**config.mk**
```make
export PLATFORM = ihp-sg13g2
export DESIGN_NAME = tlight_sched
export DESIGN_NICKNAME = d
export VERILOG_FILES = /design/src/rtl/tlight_sched.sv
export SDC_FILE = /design/constraint.sdc
export NUM_CORES = 1
export LEC_CHECK = 0
export BUFFER_PORTS_ARGS = -buffer_cell sg13g2_buf_2
export CAP_MARGIN = 40
export CORE_AREA = 20 20 83 86
export CTS_CLUSTER_SIZE = 6
export DETAILED_ROUTE_END_ITERATION = 16
export DIE_AREA = 0 0 103 106
export PLACE_DENSITY_LB_ADDON = 0.08
export SETUP_SLACK_MARGIN = 0.05
export SLEW_MARGIN = 20
export SYNTH_ARGS = -nofsm -noshare
export SYNTH_HDL_FRONTEND = slang
export SYNTH_SLANG_ARGS = --single-unit
```
**constraint.sdc**
```tcl
create_clock -name clock -period 1.2 [get_ports clock]
set_input_delay 0 -clock clock [delete_from_list [all_inputs] [get_ports clock]]
set_output_delay 0 -clock clock [all_outputs]
set_load 0.05 [all_outputs]
```
**src/rtl/tlight_sched.sv**
```systemverilog
// rtl/tlight_sched.sv - demand-responsive two-way intersection phase scheduler
module tlight_sched #(
  parameter int GREEN_MIN = 16,
  parameter int GREEN_MAX = 32,
  parameter int YELLOW    = 4,
  parameter int ALLRED    = 2,
  parameter int CW        = 6
) (
  input  logic       clock,
  input  logic       reset,
  input  logic       demand_ns,
  input  logic       demand_we,
  input  logic       ped_ns,
  input  logic       ped_we,
  input  logic       emerg,
  input  logic       emerg_dir,
  output logic [2:0] ns,
  output logic [2:0] we,
  output logic       walk_ns,
  output logic       walk_we,
  output logic       emerg_ack,
  output logic [2:0] phase
);

  typedef enum logic [2:0] {
    NS_G = 3'd0,
    NS_Y = 3'd1,
    AR_A = 3'd2,
    WE_G = 3'd3,
    WE_Y = 3'd4,
    AR_B = 3'd5
  } state_t;

  localparam logic [CW-1:0] GMIN_L = CW'(GREEN_MIN - 1);
  localparam logic [CW-1:0] GMAX_L = CW'(GREEN_MAX - 1);
  localparam logic [CW-1:0] YEL_L  = CW'(YELLOW - 1);
  localparam logic [CW-1:0] AR_L   = CW'(ALLRED - 1);

  state_t        state;
  state_t        state_n;
  logic [CW-1:0] cnt;
  logic          lat_ns;
  logic          lat_we;
  logic          walk_ns_q;
  logic          walk_we_q;
  logic          ack_q;
  logic          in_green;
  logic          enter_ns_g;
  logic          enter_we_g;

  assign in_green   = (state == NS_G) || (state == WE_G);
  assign enter_ns_g = (state_n == NS_G) && (state != NS_G);
  assign enter_we_g = (state_n == WE_G) && (state != WE_G);

  // next-state: preemption overrides green timing, yellow/all-red always run to completion
  always_comb begin
    state_n = state;
    case (state)
      NS_G: begin
        if (emerg) begin
          if (emerg_dir) state_n = NS_Y;
        end else if (cnt >= GMIN_L && (demand_we || lat_we) &&
                     (!demand_ns || cnt == GMAX_L)) begin
          state_n = NS_Y;
        end
      end
      NS_Y: if (cnt == YEL_L) state_n = AR_A;
      AR_A: if (cnt == AR_L) state_n = emerg ? (emerg_dir ? WE_G : NS_G) : WE_G;
      WE_G: begin
        if (emerg) begin
          if (!emerg_dir) state_n = WE_Y;
        end else if (cnt >= GMIN_L && (demand_ns || lat_ns) &&
                     (!demand_we || cnt == GMAX_L)) begin
          state_n = WE_Y;
        end
      end
      WE_Y: if (cnt == YEL_L) state_n = AR_B;
      AR_B: if (cnt == AR_L) state_n = emerg ? (emerg_dir ? WE_G : NS_G) : NS_G;
      default: state_n = AR_B;
    endcase
  end

  // state, phase counter, pedestrian latches and registered walk/ack flags
  always_ff @(posedge clock) begin
    if (!reset) begin
      state     <= AR_B;
      cnt       <= '0;
      lat_ns    <= 1'b0;
      lat_we    <= 1'b0;
      walk_ns_q <= 1'b0;
      walk_we_q <= 1'b0;
      ack_q     <= 1'b0;
    end else begin
      state <= state_n;
      if (state_n != state) begin
        cnt <= '0;
      end else if (!(in_green && cnt == GMAX_L)) begin
        cnt <= cnt + 1'b1;
      end
      // a new press on the clearing edge keeps the latch set for the next green
      lat_ns    <= ped_ns | (lat_ns & ~enter_ns_g);
      lat_we    <= ped_we | (lat_we & ~enter_we_g);
      walk_ns_q <= (state_n == NS_G) && ((state == NS_G) ? walk_ns_q : lat_ns);
      walk_we_q <= (state_n == WE_G) && ((state == WE_G) ? walk_we_q : lat_we);
      ack_q     <= emerg && (((state_n == NS_G) && !emerg_dir) ||
                             ((state_n == WE_G) &&  emerg_dir));
    end
  end

  // lamp decode from state only
  always_comb begin
    ns = 3'b100;
    we = 3'b100;
    case (state)
      NS_G: ns = 3'b001;
      NS_Y: ns = 3'b010;
      WE_G: we = 3'b001;
      WE_Y: we = 3'b010;
      default: ;
    endcase
  end

  assign walk_ns   = walk_ns_q;
  assign walk_we   = walk_we_q;
  assign emerg_ack = ack_q;
  assign phase     = state;

endmodule

```
# --- Yosys cells after proc, flatten, opt, wreduce, memory -nomap -nowiden ---
# Index checks and enable logic that the tools add are counted.
totals:
  romBits: 0
  elab_cells: 70
  inputBits: 8
  latch_bits: 0
  n_memories: 0
  ramBits: 0
  register_bits: 14
op_classes:
  addsub: 1
  div_mod_pow: 0
  shifts: 0
  multipliers: 0
  eq_ne: 11
  magnitude_cmp: 1
  muxes: 18
  reduce_logical: 25
  bitwise: 7
ops:
  columns: ["cell", "count"]
  rows:
  - ["$mux 3", 11]
  - ["$pmux 3 s6", 1]
  - ["$logic_and 1x1->1", 12]
  - ["$pmux 3 s2", 2]
  - ["$eq 3x2->1 const B", 3]
  - ["$add 6x1->6 const B", 1]
  - ["$eq 3x3->1 const B", 2]
  - ["$eq 6x1->1 const B", 1]
  - ["$eq 6x2->1 const B", 1]
  - ["$eq 6x5->1 const B", 1]
  - ["$ge 6x4->1 const B", 1]
  - ["$logic_not 3->1", 2]
  - ["$logic_or 1x1->1", 6]
  - ["$mux 2", 2]
  - ["$eq 3x1->1 const B", 1]
  - ["$logic_not 1->1", 3]
  - ["$ne 3x2->1 const B", 1]
  - ["$ne 3x3->1", 1]
  - ["$not 1->1", 3]
  - ["$reduce_bool 3->1", 1]
  - ["$and 1x1->1", 2]
  - ["$mux 1", 2]
  - ["$or 1x1->1", 2]
  - ["$reduce_or 2->1", 1]

# --- Longest topological paths before layout ---
# Gate-level depths: netlist of run 1.
logic_depth:
  ltp_word: 11
  depth_mapped: 10
  ltp_nobuf: 7

# --- Worst setup path after synthesis of run 1 ---
# Ideal clock, no wire load.
synth_path:
  path_type: "register to register"
  from: "register state[1], in the netlist phase[1]"
  to: "register cnt[4]"
  path_stages_with_launch: 10
  period_less_slack_ns: 1.814
  arrival_time_ns: 1.688
  path_buffers: 2
  path_slack_ns: -0.614
  setup_time_ns: 0.125
  required_ns: 1.075
  cell_sequence: "dfrbpq_1 -> or2_1 -> buf_1 -> nor2_1 -> a22oi_1 -> nand4_1 -> nor3_1 -> or3_1 -> buf_8 -> nor3_2"
synth_via:
  elab_chain_cells: 5
synth_rtl:
  columns: ["item", "line", "rtl"]
  rows:
  - ["from (decl)", "39", "state_t state;"]
  - ["from (signal assigned)", "94", "state <= state_n;"]
  - ["$mux 3 (on tied branches)", null, null]
  - ["$mux 3 (on tied branches)", "70, 60", null]
  - ["$pmux 3 s6", "58", "case (state)"]
  - ["$ne 3x3->1", "95", "if (state_n != state) begin"]
  - ["$reduce_or 2->1 (no source line)", null, null]
  - ["to (signal assigned)", "98", "cnt <= cnt + 1'b1;"]
  - ["to (decl)", "41", "logic [CW-1:0] cnt;"]
# Parallel ways exist; a longest one is shown, timed or not.
# A chain may end at the register's enable or synchronous reset.

# --- Final worst setup path of run 1 ---
layout_path:
  from: "register cnt[3]"
  to: "register cnt[2]"
layout_via:
  elab_chain_cells: 8
layout_rtl:
  columns: ["item", "line", "rtl"]
  rows:
  - ["$ge 6x4->1 or $eq 6x5->1 (tied branches)", null, null]
  - ["$logic_and 1x1->1 (tied with other cells)", "72", "end else if (cnt >= GMIN_L && (demand_ns || lat_ns) &&"]
  - ["$logic_and 1x1->1 (on tied branches)", "72, 62", null]
  - ["$mux 3 (on tied branches)", "72, 62", null]
  - ["$mux 3 (on tied branches)", "70, 60", null]
  - ["$pmux 3 s6", "58", null]
  - ["$ne 3x3->1", "95", null]
  - ["$reduce_or 2->1 (no source line)", null, null]
# Parallel ways exist; a longest one is shown, timed or not.

==> Implementation_results.wiki, run 1 <==
{| class="wikitable"
! Metric !! Value
|-
| Remaining antenna violation count after routing || 0
|-
| Synthesis-stage register bit count || 14
|-
| CTS clock-pin slew for the worst setup and hold paths || 80 ps
|-
| Yosys warns || 1
|-
| Cell area after layout || 2540 um^2
|-
| Area share of the largest cell type after synthesis || 36.6%
|-
| Count of unique library cells instantiated by Yosys || 32
|-
| Fmax || 0.728 GHz
|-
| Count of inserted tapcells || 0
|-
| Number of fill cells || slightly above 200
|-
| Leakage power || 89.1 nW
|-
| Req. time, crit path || 1280 ps
|-
| Vias in the first global route || 1122
|-
| Die Ht || 106 um
|-
| Final min period || between 1000 and 1500 ps
|-
| Final net count || 217
|-
| Number of instances in the synthesized netlist || roughly 130
|-
| Share of layout cells above drive strength 1 || 31.3%
|-
| Die Outline Area || 10900 um^2
|-
| Final Routed Wirelength || between 4 and 5 mm
|-
| Arr. time, crit path || ~1500 ps
|-
| Syn Std Cell Area || 1870 um^2
|-
| Reg-to-Reg Start || cnt[3]$_SDFFE_PP0N_
|-
| Level count of the clock H-tree || 1
|-
| Number of buffers inserted during clock tree synthesis || 3
|-
| Clock latency at the later pin of the worst-skew pair || 180 ps
|-
| Startpoint of the most critical hold path || reset
|-
| DRC violations left || 0
|-
| Ranking of synthesized cells by area || sg13g2_dfrbpq_1, sg13g2_buf_8, sg13g2_o21ai_1, sg13g2_nor2b_1, sg13g2_nor2_1
|-
| Vias after detailed routing || roughly 1100
|-
| Worst Hold Path EP || phase[0]$_SDFF_PN1_
|-
| Post-Place Setup Slack || -148 ps
|-
| Max_cap viols || 0
|-
| I/O Buffers || 19
|-
| Critical path endpoint category || flip-flop
|-
| Pins over their fanout limit || 0
|-
| Growth of design area from synthesis to finish || 35.9%
|-
| Slew @ Worst Pin || 229 ps
|-
| Pre-antenna DRT Iters || 4
|-
| Largest voltage drop on the vdd net || 12200 uV
|-
| Placed wire-length estimate || 3.13 mm
|-
| Relative slew slack || 90.9%
|-
| Number of hold violations in the final report || 0
|-
| Cell depth of the worst min-delay path || 2
|-
| Placed cell areas || approximately 2300 um^2
|-
| Antenna violations before repair || 0
|-
| Most frequent cell after synthesis || sg13g2_dfrbpq_1
|-
| Run status || finished with violations
|-
| RSZ-0062 raised after global routing || true
|-
| Minimum setup slack in the final design || -174 ps
|-
| Worst clock skew on the final layout || 6.71 ps
|-
| Clock net sink count || 14
|-
| Top-level port count || 20
|-
| Horiz. Die Dim || 103 um
|-
| Floorplan core area || approximately 3800 um^2
|-
| DR iter-0 viols || between 80 and 90
|-
| Startpoint Class || flip-flop
|-
| Crit Path Class || flip-flop to flip-flop
|-
| Per-cell routed wire length || roughly 20 um
|-
| Root cell of the clock tree || sg13g2_buf_2
|-
| Maximum fanout count along the critical path || 6
|-
| Dominant synthesized flop cell || sg13g2_dfrbpq_1
|-
| Top cell type by total area after synthesis || sg13g2_dfrbpq_1
|-
| Maximum buffer depth of the clock tree || 2
|-
| R2R setup slack || -170 ps
|-
| Antenna diode instance count || 0
|-
| Overall track demand over capacity in global routing || 5.49%
|-
| Power Total || 0.00214 W
|-
| Final setup violating endpoints || 12
|-
| Wire length of the first global-routing pass || approximately 6.7 mm
|-
| FP Rows || 16
|-
| Hold crit path type || input pin to flip-flop
|-
| Power density normalized to cell area || ~840 nW/um^2
|-
| Initial standard-cell utilization of the core || 49.6%
|-
| Post-synthesis sequential area ratio || 36.6%
|-
| Clock tree from TritonCTS || done
|-
| Global route overflow || 0
|-
| Detailed-route vias per instance || 5.41
|-
| Register-to-Register Path Depth || 10
|-
| Commonest cells post-synth || sg13g2_dfrbpq_1, sg13g2_o21ai_1, sg13g2_nor2_1
|-
| Final clock period utilization by the worst path || 114%
|-
| Placer Congestion || ~0.48
|-
| Syn avg cell area || 14.5 um^2
|-
| Failing checks || setup timing
|-
| Utilization after layout || 67.4%
|-
| Reg-to-Reg End || cnt[2]$_SDFFE_PP0N_
|-
| Number of max-slew violations in the final report || 0
|-
| Largest net degree at the start of global routing || 9
|}
## layer usage
metal | wire [um] | GRT usage [%] | share of wire, %
Metal5 | 0 | 0 | 0
Metal2 | 1980 | 12.8 | 47
Metal3 | 1960 | 9.05 | 47
Metal4 | 255 | 0.736 | 6.1
## flip-flops by register name (all words and copies together), names as in the netlist
name       count
walk_ns        1
lat_we         1
cnt            6
phase          3
walk_we        1
lat_ns         1
emerg_ack      1
## final cells by class
cell class	count	area, um^2	area share [%]
multi-input cells	99	1090	42.7
inverters	8	45.4	1.78
clock buffers	4	34.5	1.36
flip-flops and latches	14	700	27.5
tie cells	14	102	3.99
repair buffers	69	577	22.7
## worst max-delay path: stages (launching register included)
cell and delay, ps:
sg13g2_dfrbpq_2 230, sg13g2_nand2b_2 130, sg13g2_buf_2 90, sg13g2_nor4_2 130, sg13g2_a21o_1 140, sg13g2_nand4_1 120, sg13g2_buf_2 130, sg13g2_nor3_2 70
sg13g2_or3_1 120, sg13g2_buf_8 100, sg13g2_nor2_2 30
## worst max path at each step
stage	depth (start not counted)	to	slack [ps]	startpoint
after floorplan	9	cnt[4]$_SDFFE_PP0N_	-190	phase[2]$_SDFF_PN1_
after global placement	8	cnt[4]$_SDFFE_PP0N_	-70	cnt[0]$_SDFFE_PP0N_
after detailed placement	7	emerg_ack$_SDFF_PN0_	-150	cnt[0]$_SDFFE_PP0N_
after CTS	10	cnt[4]$_SDFFE_PP0N_	-100	cnt[5]$_SDFFE_PP0N_
after global routing	10	cnt[2]$_SDFFE_PP0N_	-270	cnt[3]$_SDFFE_PP0N_
final	10	cnt[2]$_SDFFE_PP0N_	-170	cnt[3]$_SDFFE_PP0N_
## stage by stage
stage               hold WS, ps  setup TNS [ps]  instances
floorplan                  64.3           -1320        142
global placement            162            -558        193
detailed placement          172           -1150        193
CTS                        3.79            -747        205
global route               1.18           -3110        208
finish                     8.61           -1650        208
## cell usage in the layout, fill, tap and decap left out, drive strengths merged, types with 5 or more instances in the layout
master  synthesis  routed
buf             7      72
nor2           15      15
tiehi           1      14
dfrbpq         14      14
o21ai          13      13
nor2b          10      10
inv             8       8
nand2           7       7
nor3            6       6
nand2b          6       6
and2            5       5
a21oi           5       5
## power by group
group	switching (W)	internal, W	total (W)
combinational	0.000668	0.000512	0.00118
clock	0.0000919	0.0000596	0.000152
sequential	0.0000710	0.000741	0.000812
total	0.000831	0.00131	0.00214
## what timing repair did
action / in CTS / in global routing
resized for setup: 19 / 8
gates cloned: 0 / 0
hold buffers: 1 / 0
hold endpoints to repair: 1 / 0
pin swaps: 13 / 13
setup buffers: 7 / 6
endpoints found under the setup margin: 12 / 14
## kinds of logic (layout without fill, tap and decap cells)
family	Yosys count	count (layout)	synth area share (%)
and+or+nand+nor	66	66	33.9
AOI/OAI and AO/OA	27	27	14.7
buffers and inverters	15	81	9.50
DFF	14	14	36.6
xor gates and xnor gates	5	5	3.88
other	1	14	0.388
muxes	1	1	0.969
Power figures use the tool's default switching activity.
==> run 2: changes to the inputs <==
PLACE_DENSITY = 0.75   (was not set)
PLACE_DENSITY_LB_ADDON = not set   (was 0.08)
==> run 2 against run 1 <==
Compared with the run above:
- the run still ends with setup timing unresolved
- cell area down 2.1%
- global-route usage up 0.077 points
- non-clock buffer count decreased by 5
==> Implementation_results.wiki, run 2 (synthesis gave the netlist of run 1 again) <==
{| class="wikitable"
! Metric !! Value
|-
| Run status || finished with violations
|-
| Failing checks || setup timing
|-
| Req. time, crit path || 1270 ps
|-
| Level count of the clock H-tree || 1
|-
| Overall track demand over capacity in global routing || between 5 and 6%
|-
| Clock tree from TritonCTS || done
|-
| Minimum setup slack in the final design || -139 ps
|-
| Crit-path leading delay family || simple AND/OR/NAND/NOR gates
|-
| Reg-to-Reg End || cnt[4]$_SDFFE_PP0N_
|-
| Count of inserted tapcells || 0
|-
| Hold crit path type || input pin to flip-flop
|-
| Global route overflow || 0
|-
| Startpoint of the most critical hold path || reset
|-
| Critical Path Stages || 9
|-
| Leading cell type in the layout, fill and taps excluded || sg13g2_buf_1
|-
| R2R setup slack || -140 ps
|-
| Floorplan core area || 3770 um^2
|-
| Reg-to-Reg Start || cnt[5]$_SDFFE_PP0N_
|-
| Relative slew slack || 91.1%
|-
| Initial standard-cell utilization of the core || between 40% and 50%
|-
| Wire length of the first global-routing pass || 6.77 mm
|-
| Detailed-route vias per instance || 5.35
|-
| Library cell contributing the largest single delay on the critical path || sg13g2_dfrbpq_2
|-
| Pins over their fanout limit || 0
|-
| Cell depth of the worst min-delay path || 2
|-
| Flip-flop count of the largest register, all copies and words added || 6
|-
| CP peak stage delay || 230 ps
|-
| Worst path buffer plus inverter count || 2
|-
| DR iter-0 viols || 83
|-
| Slew @ Worst Pin || 223 ps
|-
| Per-cell routed wire length || 20.4 um
|-
| Placer Congestion || 0.509
|-
| DRC violations left || 0
|-
| I/O Buffers || 19
|-
| Horiz. Die Dim || around 100 um
|-
| Cells traversed along the worst timing path || nand2b_1 -> a221oi_1 -> nand3_1 -> buf_1 -> a22oi_1 -> xnor2_1 -> or3_1 -> buf_8 -> nor3_2
|-
| Power Total || between 0.002 and 0.0025 W
|-
| Vias after detailed routing || roughly 1100
|-
| Crit Path Class || flip-flop to flip-flop
|-
| RSZ-0062 raised after global routing || true
|-
| Largest net degree at the start of global routing || 9
|-
| Growth of design area from synthesis to finish || 32.9%
|-
| Final net count || 212
|-
| Largest voltage drop on the vdd net || 10300 uV
|-
| Remaining antenna violation count after routing || 0
|-
| Worst Hold Path EP || phase[0]$_SDFF_PN1_
|-
| Placed wire-length estimate || 3.34 mm
|-
| Antenna diode instance count || 0
|-
| Final min period || 1340 ps
|-
| Fmax || 0.747 GHz
|-
| CTS clock-pin slew for the worst setup and hold paths || about 90 ps
|-
| Antenna violations before repair || 0
|-
| Leakage power || between 90 and 100 nW
|-
| Max_cap viols || 0
|-
| Register-to-Register Path Depth || 9
|-
| Share of layout cells above drive strength 1 || a little under a third
|-
| Root cell of the clock tree || sg13g2_buf_2
|-
| Maximum fanout count along the critical path || 6
|-
| Die Outline Area || 10900 um^2
|-
| Power density normalized to cell area || 849 nW/um^2
|-
| Clock net sink count || 14
|-
| Startpoint Class || flip-flop
|-
| Final clock period utilization by the worst path || 112%
|-
| Pre-antenna DRT Iters || 4
|-
| Worst clock skew on the final layout || 3.75 ps
|-
| Vias in the first global route || 1142
|-
| Commonest cells after routing, fill and taps aside || sg13g2_buf_1, sg13g2_buf_2, sg13g2_tiehi
|-
| Arr. time, crit path || 1400 ps
|-
| Most flops, register || cnt
|-
| Number of hold violations in the final report || 0
|-
| FP Rows || 16
|-
| Die Ht || 106 um
|-
| Post-Place Setup Slack || -132 ps
|-
| Final Routed Wirelength || between 4 and 5 mm
|-
| Number of buffers inserted during clock tree synthesis || 3
|-
| Clock latency at the later pin of the worst-skew pair || around 180 ps
|-
| Top-level port count || 20
|-
| Critical path endpoint category || flip-flop
|-
| Final setup violating endpoints || 12
|-
| Number of max-slew violations in the final report || 0
|-
| Maximum buffer depth of the clock tree || 2
|}
run 2: worst max-delay path by stage:
stage	endpoint	start
global route	cnt[4]$_SDFFE_PP0N_	cnt[5]$_SDFFE_PP0N_
detailed placement	cnt[4]$_SDFFE_PP0N_	cnt[0]$_SDFFE_PP0N_
global placement	cnt[4]$_SDFFE_PP0N_	cnt[5]$_SDFFE_PP0N_
finish	cnt[4]$_SDFFE_PP0N_	cnt[5]$_SDFFE_PP0N_
CTS	cnt[4]$_SDFFE_PP0N_	cnt[5]$_SDFFE_PP0N_
floorplan	cnt[4]$_SDFFE_PP0N_	phase[2]$_SDFF_PN1_
run 2: power by group:
| part | internal, W | switching, W |
|---|---|---|
| sequential | 0.000742 | 0.0000644 |
| combinational | 0.000498 | 0.000650 |
| clock | 0.0000598 | 0.0000997 |
| total | 0.00130 | 0.000814 |
run 2: per-stage QoR:
stage                     instance area (um^2)  setup TNS, ps  std cells  utilization, %  hold slack [ps]
final                                     2490          -1050        203            66.0             6.59
after global routing                      2490          -2040        203            66.0             12.5
after CTS                                 2430           -586        200            64.3            0.880
after detailed placement                  2310          -1250        191            61.3              172
after global placement                    2310           -536        191            61.3              164
after floorplan                           2010          -1320        142               -             64.3
run 2: cell type report:
class                      count  area (um^2)
tie                           14          102
multi-input combinational     99         1070
timing repair buffer          64          541
inverter                       8         43.5
clock buffer                   4         34.5
fill                         199         1280
sequential                    14          702
run 2: worst reg2reg max path: cells and delay by family, from the launching register on:
kind,cells,stage delay [ps]
flops,1,230
compound gates,2,250
xor+xnor,1,90
buf+inv,2,190
simple gates,4,470
run 2: what timing repair did:
item	CTS	global route
pin swaps	6	9
resized for setup	10	13
endpoints found under the hold margin	1	0
endpoints found under the setup margin	12	13
setup buffers	4	4
gates cloned	0	0
hold buffers	1	0
run 2: routing by layer:
metal / vias up / wire length (um) / global-route usage [%] / share of wire, %
Metal1: 588 / - / - / -
Metal2: 480 / 2190 / 14.4 / 53
Metal3: 18 / 1850 / 8.69 / 45
Metal4: 0 / 96 / 0 / 2.3
Metal5: - / 0 / 0 / 0
==> run 3: changes to the inputs <==
CORE_AREA = 18 18 81 84   (was 20 20 83 86)
DIE_AREA = 0 0 99 102   (was 0 0 103 106)
SKIP_CTS_REPAIR_TIMING = 1   (was not set)
==> run 3 against run 2 <==
Compared with the run above:
- the run still ends with setup timing unresolved
- wire length up 1.8%
- clock-buffer cell count did not move
- core utilization fell by 4.6 points
- critical endpoint unchanged
- highest routed layer unchanged
==> Implementation_results.wiki, run 3 (synthesis gave the netlist of run 1 again) <==
{| class="wikitable"
! Metric !! Value
|-
| Placed cell areas || 2340 um^2
|-
| Clock latency at the later pin of the worst-skew pair || 180 ps
|-
| Pre-antenna DRT Iters || 4
|-
| Fmax || 0.750 GHz
|-
| Leakage power || 109 nW
|-
| I/O Buffers || 19
|-
| Hold_ws || 81.1 ps
|-
| Cell depth of the worst min-delay path || 3
|-
| Total instance count after detailed placement || 195
|-
| RSZ-0062 raised after global routing || true
|-
| Capture point of the critical path || cnt[4]$_SDFFE_PP0N_
|-
| Register-to-Register Path Depth || 9
|-
| Crit Path Class || flip-flop to flip-flop
|-
| Cells traversed along the worst timing path || or2_1 -> buf_1 -> nor4_2 -> a22oi_1 -> nand4_1 -> nor3_1 -> or3_1 -> buf_8 -> nor3_2
|-
| Final Routed Wirelength || 4.21 mm
|-
| Die Outline Area || 10100 um^2
|-
| DR iter-0 viols || 112
|-
| Req. time, crit path || 1270 ps
|-
| Max_cap viols || 0
|-
| Slew @ Worst Pin || 246 ps
|-
| Run status || finished with violations
|-
| Antenna diode instance count || 0
|-
| Startpoint Class || flip-flop
|-
| Most flops, register || cnt
|-
| Count of inserted tapcells || 0
|-
| Power density normalized to cell area || ~830 nW/um^2
|-
| Remaining antenna violation count after routing || 0
|-
| Placed wire-length estimate || 3.32 mm
|-
| Reg-to-Reg End || cnt[4]$_SDFFE_PP0N_
|-
| Initial standard-cell utilization of the core || 46.7%
|-
| Cell area after layout || 2460 um^2
|-
| Horiz. Die Dim || between 90 and 100 um
|-
| Relative slew slack || 90.2%
|-
| Hold crit path type || input pin to flip-flop
|-
| Leading cell type in the layout, fill and taps excluded || sg13g2_buf_1
|-
| Vias in the first global route || approximately 1100
|-
| Floorplan core area || between 4000 and 5000 um^2
|-
| Number of hold violations in the final report || 0
|-
| Commonest cells after routing, fill and taps aside || sg13g2_buf_1, sg13g2_buf_2, sg13g2_tiehi
|-
| Final std cells w/o fill || 202
|-
| Number of max-slew violations in the final report || 0
|-
| Utilization after layout || between 60% and 70%
|-
| Growth of design area from synthesis to finish || 31.5%
|-
| Top-level port count || 20
|-
| Number of buffers inserted during clock tree synthesis || 3
|-
| Flip-flop count of the largest register, all copies and words added || 6
|-
| CP peak stage delay || 220 ps
|-
| Clock net sink count || 14
|-
| Largest net degree at the start of global routing || 9
|-
| Die Ht || approximately 100 um
|-
| DRC violations left || 0
|-
| Per-cell routed wire length || roughly 21 um
|-
| Detailed-route vias per instance || 5.41
|-
| Minimum setup slack in the final design || -134 ps
|-
| Worst clock skew on the final layout || 2.66 ps
|-
| Final setup violating endpoints || 12
|-
| Global route overflow || 0
|-
| Reg-to-Reg Start || cnt[5]$_SDFFE_PP0N_
|-
| Wire length of the first global-routing pass || 6.69 mm
|-
| Critical path endpoint category || flip-flop
|-
| Library cell contributing the largest single delay on the critical path || sg13g2_dfrbpq_2
|-
| Pins over their fanout limit || 0
|-
| Level count of the clock H-tree || 1
|-
| Source of the critical timing path || cnt[5]$_SDFFE_PP0N_
|-
| Final min period || 1330 ps
|-
| Arr. time, crit path || between 1000 and 1500 ps
|-
| CTS clock-pin slew for the worst setup and hold paths || 80 ps
|-
| Maximum buffer depth of the clock tree || 2
|-
| Share of layout cells above drive strength 1 || 24.8%
|-
| Vias after detailed routing || 1093
|-
| Failing checks || setup timing
|-
| Antenna violations before repair || 0
|-
| Overall track demand over capacity in global routing || 5.97%
|-
| Placer Congestion || around 0.47
|-
| Root cell of the clock tree || sg13g2_buf_2
|-
| Clock tree from TritonCTS || done
|-
| Power Total || 0.00205 W
|-
| R2R setup slack || -130 ps
|-
| Maximum fanout count along the critical path || 6
|-
| Largest voltage drop on the vdd net || roughly 9000 uV
|-
| FP Rows || 17
|-
| Final clock period utilization by the worst path || 111%
|-
| Final net count || 211
|}
-- run 3: changes by cell type in the layout (fill, tap and decap cells not counted), sizes merged --
cell / previous run / this run
dlygate4sd3: 1 / 3
buf: 67 / 64
-- run 3: power breakdown --
part / total [W] / switching [W] / internal (W)
sequential: 0.000810 / 0.0000714 / 0.000739
combinational: 0.00108 / 0.000635 / 0.000448
clock: 0.000159 / 0.0000993 / 0.0000598
total: 0.00205 / 0.000806 / 0.00125
-- run 3: how the worst min path moves through the flow --
stage / to / from / slack (ps)
after floorplan: phase[0]$_SDFF_PN1_ / reset / 60
after global placement: lat_we$_SDFF_PN0_ / ped_we / 170
after detailed placement: lat_we$_SDFF_PN0_ / ped_we / 170
after CTS: lat_we$_SDFF_PN0_ / ped_we / -30
after global routing: emerg_ack$_SDFF_PN0_ / emerg_dir / 80
final: emerg_ack$_SDFF_PN0_ / emerg_dir / 80
-- run 3: stage by stage --
stage | worst slack (ps) | setup TNS (ps)
5_1_grt | -224 | -2160
3_3_place_gp | -89.6 | -533
6_report | -134 | -1090
3_5_place_dp | -132 | -1050
2_1_floorplan | -187 | -1320
4_1_cts | -179 | -1540
-- run 3: worst max-delay path: cells and delay by family, from the launching register on --
kind	cells	cell delay (ps)
AND/OR/NAND/NOR	6	660
flip-flops	1	220
buffers and inverters	2	200
AO/OA/AOI/OAI	1	130
-- run 3: layer usage --
metal | share of wire [%] | up-vias | track usage [%] | routed length (um)
Metal3 | 41 | 33 | 9.14 | 1710
Metal1 | - | 587 | - | -
Metal2 | 54 | 473 | 15.0 | 2280
Metal4 | 5.1 | 0 | 0.376 | 214
Metal5 | 0 | - | 0 | 0
-- run 3: layout make-up --
type / instances / area [um^2]
timing repair buffer: 63 / 543
tie: 14 / 102
multi-input combinational: 99 / 1040
sequential: 14 / 699
clock buffer: 4 / 34.5
inverter: 8 / 43.5
fill: 224 / 1550
